--- src/rtl/pipe_hazard_ctrl.sv ---
// Hazard controller for the in-order TinyRV1 pipeline: bypass selects, load-use stalls,
// X-stage freezes and W-stage RF write controls. Define HAZARD_SQUASH_EN to enable redirect squashing.
module pipe_hazard_ctrl #(
  parameter int NSTG   = 3,
  parameter int RA_W   = 5,
  parameter int LD_STG = 2,
  parameter int CNT_W  = 16,
  localparam int SEL_W = $clog2(NSTG + 1)
) (
  input  logic             clk,
  input  logic             rst,
  input  logic             d_inst_val,
  input  logic             d_rs1_en,
  input  logic             d_rs2_en,
  input  logic [RA_W-1:0]  d_rs1,
  input  logic [RA_W-1:0]  d_rs2,
  input  logic             d_wen,
  input  logic [RA_W-1:0]  d_rd,
  input  logic             d_is_load,
  input  logic             x_busy,
  input  logic             redirect_d,
  input  logic             redirect_x,
  output logic             reg_en_F,
  output logic             reg_en_D,
  output logic             squash_F,
  output logic             squash_D,
  output logic [SEL_W-1:0] op1_byp_sel,
  output logic [SEL_W-1:0] op2_byp_sel,
  output logic             d_live,
  output logic             rf_wen_W,
  output logic [RA_W-1:0]  rf_waddr_W,
  output logic [CNT_W-1:0] stall_cnt
);

  // Per-stage destination records; index 1 is X, index NSTG is W.
  logic              r_val_fd;
  logic [NSTG:1]     r_val;
  logic [NSTG:1]     r_wen;
  logic [NSTG:1]     r_ld;
  logic [RA_W-1:0]   r_rd [1:NSTG];
  logic [CNT_W-1:0]  r_stall_cnt;

  logic              w_val_d;
  logic              w_d_live;
  logic              w_stall_d;
  logic              w_freeze;
  logic              w_reg_en;
  logic              w_squash_d;
  logic              w_squash_f;
  logic              w_lu1;
  logic              w_lu2;
  logic [SEL_W-1:0]  w_sel1;
  logic [SEL_W-1:0]  w_sel2;

  assign w_val_d  = r_val_fd & d_inst_val;
  assign w_d_live = w_val_d & ~w_squash_d;
  assign w_freeze = x_busy;

  // Scan oldest to youngest so the youngest matching producer overrides older ones.
  always_comb begin
    w_sel1 = '0;
    w_lu1  = 1'b0;
    w_sel2 = '0;
    w_lu2  = 1'b0;
    for (int k = NSTG; k >= 1; k--) begin
      if (r_val[k] && r_wen[k] && (r_rd[k] != '0)) begin
        if (d_rs1_en && (r_rd[k] == d_rs1)) begin
          w_lu1  = r_ld[k] && (k < LD_STG);
          w_sel1 = w_lu1 ? '0 : SEL_W'(k);
        end
        if (d_rs2_en && (r_rd[k] == d_rs2)) begin
          w_lu2  = r_ld[k] && (k < LD_STG);
          w_sel2 = w_lu2 ? '0 : SEL_W'(k);
        end
      end
    end
  end

  assign w_stall_d = w_val_d & (w_lu1 | w_lu2) & ~w_squash_d;
  assign w_reg_en  = ~(w_stall_d | w_freeze);

`ifdef HAZARD_SQUASH_EN
  // A taken branch in X only counts once the multi-cycle unit has finished.
  assign w_squash_d = r_val[1] & redirect_x & ~x_busy;
  assign w_squash_f = w_squash_d | (w_val_d & redirect_d & ~w_stall_d & ~w_freeze);
`else
  logic w_unused_redirect;
  assign w_unused_redirect = redirect_d | redirect_x;
  assign w_squash_d        = 1'b0;
  assign w_squash_f        = 1'b0;
`endif

  always_ff @(posedge clk or negedge rst) begin
    if (!rst) begin
      r_val_fd    <= 1'b0;
      r_val       <= '0;
      r_wen       <= '0;
      r_ld        <= '0;
      r_stall_cnt <= '0;
      for (int k = 1; k <= NSTG; k++) r_rd[k] <= '0;
    end else begin
      if (w_freeze) begin
        // X holds its instruction, a bubble drops into stage 2, older stages drain.
        r_val[2] <= 1'b0;
        for (int k = 3; k <= NSTG; k++) begin
          r_val[k] <= r_val[k-1];
          r_wen[k] <= r_wen[k-1];
          r_ld[k]  <= r_ld[k-1];
          r_rd[k]  <= r_rd[k-1];
        end
      end else begin
        r_val[1] <= w_d_live & ~w_stall_d;
        r_wen[1] <= d_wen;
        r_ld[1]  <= d_is_load;
        r_rd[1]  <= d_rd;
        for (int k = 2; k <= NSTG; k++) begin
          r_val[k] <= r_val[k-1];
          r_wen[k] <= r_wen[k-1];
          r_ld[k]  <= r_ld[k-1];
          r_rd[k]  <= r_rd[k-1];
        end
      end

      if (w_squash_f) r_val_fd <= 1'b0;
      else if (w_reg_en) r_val_fd <= 1'b1;

      if ((w_stall_d | w_freeze) && (r_stall_cnt != '1))
        r_stall_cnt <= r_stall_cnt + 1'b1;
    end
  end

  assign reg_en_F    = w_reg_en;
  assign reg_en_D    = w_reg_en;
  assign squash_F    = w_squash_f;
  assign squash_D    = w_squash_d;
  assign op1_byp_sel = w_sel1;
  assign op2_byp_sel = w_sel2;
  assign d_live      = w_d_live;
  assign rf_wen_W    = r_val[NSTG] & r_wen[NSTG] & (r_rd[NSTG] != '0);
  assign rf_waddr_W  = r_rd[NSTG];
  assign stall_cnt   = r_stall_cnt;

endmodule

--- config.mk ---
export PLATFORM = ihp-sg13g2
export DESIGN_NAME = pipe_hazard_ctrl
export DESIGN_NICKNAME = d
export VERILOG_FILES = /design/src/rtl/pipe_hazard_ctrl.sv
export SDC_FILE = /design/constraint.sdc
export NUM_CORES = 1
export LEC_CHECK = 0
export CAP_MARGIN = 10
export CORE_MARGIN = 20
export CORE_UTILIZATION = 60
export CTS_CLUSTER_DIAMETER = 30
export CTS_CLUSTER_SIZE = 6
export DETAILED_ROUTE_END_ITERATION = 6
export DONT_BUFFER_PORTS = 1
export PLACE_DENSITY_LB_ADDON = 0.2
export SYNTH_ARGS = -nofsm -noshare
export SYNTH_HDL_FRONTEND = slang
export SYNTH_SLANG_ARGS = --single-unit
--- constraint.sdc ---
create_clock -name clk -period 1.8 [get_ports clk]
set_clock_uncertainty 0.2 [all_clocks]
set_input_delay 0.09 -clock clk [delete_from_list [all_inputs] [get_ports clk]]
set_output_delay 0.09 -clock clk [all_outputs]
set_load 0.05 [all_outputs]
==> summary.md, run 1 <==
| Metric | Value |
|---|---|
| Sequential area share after synthesis | 0.510 |
| CP max FO | 3 |
| Tot GR Track Use | 0.0669 |
| WP data required | ~1.5 ns |
| Int Pwr | 1.67 mW |
| CTS tree | built |
| Tot Pwr | 2.21 mW |
| CTS Root Cell | buf_4 |
| Switching Share | 0.247 |
| Core ar. | 5950 um^2 |
| CTS Sinks | 39 |
| Pleak | 132 nW |
| Crit Path Class | reg -> out |
| Drt via density | 6.39 |
| Placement Rows | 20 |
| Final core occ | 0.724 |
| Clk pwr share | 0.167 |
| Status | complete, no violations |
| Wire per inst | 27.9 um |
| Max Root-Sink Buffers | 2 |
| CP peak stage delay | 0.21 ns |
| CP Cell Sequence | buf_1 -> nor4_1 -> a21o_1 -> nand2b_1 -> o21ai_1 -> buf_1 -> inv_1 -> buf_4 |
| Syn_area_per_cell | ~19 um^2 |
| Routed WL | 6800 um |
| Max-fanout violation count | 0 |
| Crit. End Element | primary output |
| Largest net degree at the start of global routing | 40 |
| Die Height | 119 um |
| Reg2reg setup slack | about 0.11 ns |
| DRC Markers | 0 |
| CP max stage cell | dfrbpq_1 |
| Fin crit period | 1.73 ns |
| Max Cap Violations | 0 |
| Cts bufs inserted | 9 |
| CP startpoint | r_rd[14] |
| CP Capture Point | reg_en_F |
| Worst VDD drop | 4.20 mV |
| Crit. path cell count | 8 |
| Flop pwr share | 0.628 |
| R2r endpoint | stall_cnt[3] |
| Global-route wire length before repair | around 10000 um |
| Via count of the routed design | 1558 |
| Area growth from synthesis to layout | 15.0% |
| Worst skew pair latency | 0.23 ns |
| Drt pass-1 iters | 4 |
| Final non-filler cell total | between 200 and 250 |
| Most used cell along the critical path | buf_1 |
| Post-synthesis cell count | 194 |
| I/O pins | 56 |
| Period utilisation layout | 0.963 |
| Combinational share of power | 0.204 |
| Worst Path Buf+Inv | 4 |
| DP Wirelength | 5000 um |
| Data arrival time of the worst path | 1.44 ns |
| #FFs+latches synth | 39 |
| Tapcell Cnt | 0 |
| Post-synth cell types | 26 |
| Antenna violations before repair | 0 |
| Endpoints failing setup | 0 |
| Max Fclk | between 0.5 and 0.6 GHz |
| Reg2Reg Launch Point | r_rd[11] |
| Worst slew pin tran | 0.295 ns |
| Grt ovf | 0 |
| Startpoint types | register |
| Final Hold Viols | 0 |
| Synthesized area | 3750 um^2 |
| Reg clk slew, reported paths | 0.04 ns |
| Ant diodes | 0 |
| Final net count | 270 |
| Pwr Density | 513 nW/um^2 |
| HP Class | reg -> reg |
| Worst rel slew slack | 0.882 |
| I/O Buffers | 0 |
| Crit-path leading delay family | buffers and inverters |
| H-tree depth | 3 |
| Final Slew Violations | 0 |
| Die Width | 119 um |
| Routed Antenna Nets | 0 |
| Synth warnings | 1 |
| Sw power | between 500 and 600 uW |
| Initial Util | 0.630 |
| Initial DRC count | 64 |
| RePlAce Congestion | 0.538 |
| Fraction of layout cells with a size suffix above 1 | 0.0861 |
| Placed Instances | 214 |
| Die area | about 14000 um^2 |
| Vias in the first global route | 1545 |
| R2R cell count | 8 |
routing by layer:
metal,track usage,wire [um],vias to the layer above
Metal4,0,125,0
Metal5,0,0,-
Metal2,0.172,3590,743
Metal3,0.105,3080,24
Metal1,-,-,791
sequential cells by signal (all words and copies together), names as in the netlist:
| register | cells |
|---|---|
| stall_cnt | 16 |
| r_rd | 10 |
| rf_waddr_W | 5 |
| r_val | 3 |
| r_wen | 3 |
| r_ld | 1 |
| r_val_fd | 1 |
cells in the final DEF, fill, tap and decap left out, drive strengths merged:
master	count
mux2	16
xnor2	19
nor2	2
tielo	2
xor2	24
a21oi	5
buf	51
nand3	10
dfrbpq	39
and4	5
and3	1
nand2b	4
nor2b	2
or3	1
nor4	9
and2	11
a21o	1
nand2	9
a22oi	1
o21ai	5
dlygate4sd3	9
inv	9
nand4	9
cell usage after synthesis:
master | instances | area, um^2
a21o_1 | 1 | 12.7
a21oi_1 | 5 | 45.4
a22oi_1 | 1 | 10.8
and2_1 | 11 | 99.8
and3_1 | 1 | 12.7
and4_1 | 5 | 72.6
buf_1 | 10 | 72.6
buf_4 | 1 | 14.5
buf_8 | 1 | 23.6
dfrbpq_1 | 39 | 1910
inv_1 | 8 | 43.5
mux2_1 | 16 | 290
nand2_1 | 8 | 58.1
nand2_2 | 1 | 10.9
nand2b_1 | 4 | 36.3
nand3_1 | 10 | 90.7
nand4_1 | 9 | 98.0
nor2_1 | 2 | 14.5
nor2b_1 | 2 | 18.1
nor4_1 | 7 | 76.2
nor4_2 | 2 | 43.5
o21ai_1 | 5 | 45.4
or3_2 | 1 | 14.5
tielo | 1 | 7.26
xnor2_1 | 19 | 276
xor2_1 | 24 | 348
metrics by stage:
step	instance area (um^2)	hold slack [ns]	setup WS [ns]	TNS (ns)
floorplan	3750	-0.0130	0.243	0
global placement	3940	-0.0351	0.166	0
detailed placement	3940	-0.0389	0.0910	0
CTS	4230	0.0128	0.0145	0
global route	4310	0.0218	-0.0126	-0.0273
finish	4310	0.0123	0.0665	0
repair_timing:
action                                  4_1_cts  5_1_grt
gates resized for setup                       0        3
hold buffers                                  9        0
setup buffers                                 1        2
pin swaps                                     1        2
hold endpoints to repair                     56        0
endpoints found under the setup margin        2        9
layout make-up:
class,instances,area (um^2)
tie cells,2,14.5
fillers,257,1640
repair buffers,51,528
clock inverters,1,5.44
inverters,8,43.5
flip-flops and latches,39,1910
multi-input cells,134,1670
clock buffers,9,131
logic make-up after synthesis:
family	count (synthesis)	synth area share
DFF	39	0.510
AOI/OAI and AO/OA	12	0.0305
buffers and inverters	20	0.0412
xor gates and xnor gates	43	0.167
other	1	0.00194
and+or+nand+nor	63	0.172
muxes	16	0.0775
power by group through the flow:
stage	combinational [mW]	sequential, mW	clock, mW
after CTS	0.449	1.39	0.380
after global routing	0.484	1.40	0.405
after global placement	0.410	1.39	0
final	0.452	1.39	0.370
after detailed placement	0.419	1.40	0
after floorplan	0.207	1.53	0
worst min-delay path by stage:
stage | from | to | cells after the start
3_5_place_dp | x_busy | r_val[2] | 1
4_1_cts | r_val[2] | r_val[3] | 0
2_1_floorplan | rst | r_ld[1] | 0
5_1_grt | r_val[2] | r_val[3] | 0
6_report | r_val[2] | r_val[3] | 0
3_3_place_gp | x_busy | r_val[2] | 1
No activity file was read; power rests on OpenSTA's default activity.
==> inputs of run 2 (changes only) <==
--- a/config.mk
+++ b/config.mk
@@ -8,6 +8,7 @@
 export CAP_MARGIN = 10
 export CORE_MARGIN = 20
 export CORE_UTILIZATION = 60
+export CTS_BUF_LIST = sg13g2_buf_8
 export CTS_CLUSTER_DIAMETER = 30
 export CTS_CLUSTER_SIZE = 6
 export DETAILED_ROUTE_END_ITERATION = 6
==> run 2 against run 1 <==
  * Critical path depth grew 1
  * Power grew 10%
  * Sequential power is essentially flat
  * Cell count is the same
  * Core utilization grew 1.4 points
  * Non-clock buffer count is the same
  * Critical path type unchanged
  * Critical endpoint unchanged
  * Largest cell class unchanged
  * Largest power group unchanged
==> summary.md, run 2 (same netlist as run 1, synthesis figures left out) <==
| Metric | Value |
|---|---|
| Status | complete, no violations |
| Data arrival time of the worst path | ~1.4 ns |
| Vias in the first global route | ~1600 |
| CTS Root Cell | buf_8 |
| R2R cell count | 9 |
| Place WS | approximately 0.09 ns |
| I/O Buffers | 0 |
| DP Wirelength | 5000 um |
| Initial DRC count | just over 60 |
| Wire per inst | approximately 28 um |
| Crit Path Class | reg -> out |
| Tot Pwr | 2.43 mW |
| Worst skew pair latency | 0.17 ns |
| Startpoint types | register |
| Worst slew pin tran | 0.302 ns |
| Global-route wire length before repair | between 10000 and 15000 um |
| Die Width | 119 um |
| Die Height | 119 um |
| Largest net degree at the start of global routing | 40 |
| R2r endpoint | stall_cnt[3] |
| Tot GR Track Use | 0.0670 |
| Max Cap Violations | 0 |
| Max-fanout violation count | 0 |
| Placement Rows | 20 |
| Via count of the routed design | 1560 |
| Hold path endpoint | r_val[3] |
| Reg2Reg Launch Point | r_rd[10] |
| Fin crit period | 1.71 ns |
| Max Root-Sink Buffers | 2 |
| Metal3 wire len | 3150 um |
| Initial Util | 0.630 |
| WP data required | 1.51 ns |
| Reg clk slew, reported paths | 0.03 ns |
| Metal4 WL | 62 um |
| Drt via density | roughly 6.4 |
| Fraction of layout cells with a size suffix above 1 | 0.0861 |
| Final net count | 270 |
| Drt pass-1 iters | 4 |
| Worst rel slew slack | 0.880 |
| Reg2reg setup slack | ~0.12 ns |
| Max Fclk | 0.584 GHz |
| CTS tree | built |
| Die area | 14200 um^2 |
| I/O pins | 56 |
| RePlAce Congestion | 0.538 |
| Worst VDD drop | 4.12 mV |
| Placed Instances | 214 |
| Number of fillers in the final layout | 255 |
| RSZ-0062 raised after global routing | false |
| Period utilisation layout | 0.951 |
| H-tree depth | 3 |
| Endpoints failing setup | 0 |
| Final non-filler cell total | 244 |
| CP max FO | 3 |
| Tapcell Cnt | 0 |
| Setup ws final | 0.0887 ns |
| Max reg flops | 16 |
| CTS Sinks | 39 |
| Crit. End Element | primary output |
| Most frequent cells in the layout | 39 x dfrbpq_1, 34 x buf_1, 24 x xor2_1, 19 x xnor2_1, 16 x mux2_1 |
| Antenna violations before repair | 0 |
| Most common cell after layout, fill and taps aside | dfrbpq_1 |
| Setup TNS | 0 ns |
| Routed length on Metal2 | 3630 um |
| Routed WL | 6840 um |
| Pleak | 129 nW |
| Core ar. | 5950 um^2 |
| Final Slew Violations | 0 |
| WHS Path Cells | 0 |
| Routed Antenna Nets | 0 |
| Final Hold Viols | 0 |
| Ant diodes | 0 |
| Grt ovf | 0 |
| Cts bufs inserted | 9 |
| Pwr Density | between 500 and 600 nW/um^2 |
| HP Class | reg -> reg |
| DRC Markers | 0 |
| Hold Crit Start | r_val[2] |
| Area growth from synthesis to layout | 17.2% |
run 2: worst max-delay path: stages (launching register included):
cell,delay (ns)
dfrbpq_1,0.21
buf_1,0.11
nor4_1,0.20
a21o_1,0.17
nand2b_1,0.08
o21ai_1,0.07
buf_2,0.10
buf_1,0.09
inv_1,0.06
buf_4,0.17
run 2: per-stage QoR:
| stage | instance area, um^2 | hold slack [ns] | utilization |
|---|---|---|---|
| global placement | 3940 | -0.0351 | 0.661 |
| global route | 4390 | 0.0132 | 0.738 |
| floorplan | 3750 | -0.0130 | - |
| detailed placement | 3940 | -0.0389 | 0.661 |
| finish | 4390 | 0.00556 | 0.738 |
| CTS | 4320 | 0.00443 | 0.727 |
run 2: metal layers:
metal / track usage / vias up / share of wire
Metal2: 0.163 / 754 / 0.53
Metal5: 0 / - / 0
Metal3: 0.112 / 14 / 0.46
Metal1: - / 792 / -
Metal4: 0 / 0 / 0.0091
run 2: worst max-delay path by stage:
| stage | from | to | slack (ns) |
|---|---|---|---|
| finish | r_rd[14] | reg_en_F | 0.09 |
| global route | r_rd[10] | stall_cnt[3] | 0.02 |
| CTS | r_rd[14] | reg_en_F | 0.06 |
| detailed placement | r_rd[10] | stall_cnt[3] | 0.09 |
| global placement | r_rd[10] | stall_cnt[10] | 0.17 |
| floorplan | r_rd[12] | reg_en_F | 0.24 |
run 2: area by class of cell:
| class | instances | area [um^2] | area share |
|---|---|---|---|
| repair buffers | 51 | 530 | 0.121 |
| clock inverters | 1 | 5.44 | 0.00124 |
| multi-input cells | 134 | 1670 | 0.381 |
| inverters | 8 | 43.5 | 0.00992 |
| clock buffers | 9 | 212 | 0.0483 |
| flip-flops and latches | 39 | 1910 | 0.435 |
| tie cells | 2 | 14.5 | 0.00331 |
run 2: report_power, final:
part	internal [mW]	total, mW	switching, mW
combinational	0.156	0.452	0.297
sequential	1.33	1.39	0.0644
clock	0.368	0.586	0.218
total	1.85	2.43	0.580
run 2: repair_timing:
item / CTS / global route
hold buffers: 9 / 0
setup endpoints to repair: 2 / 16
gates resized for setup: 0 / 3
setup buffers: 3 / 0
pin swaps: 1 / 0
gates cloned: 0 / 0
endpoints found under the hold margin: 56 / 0
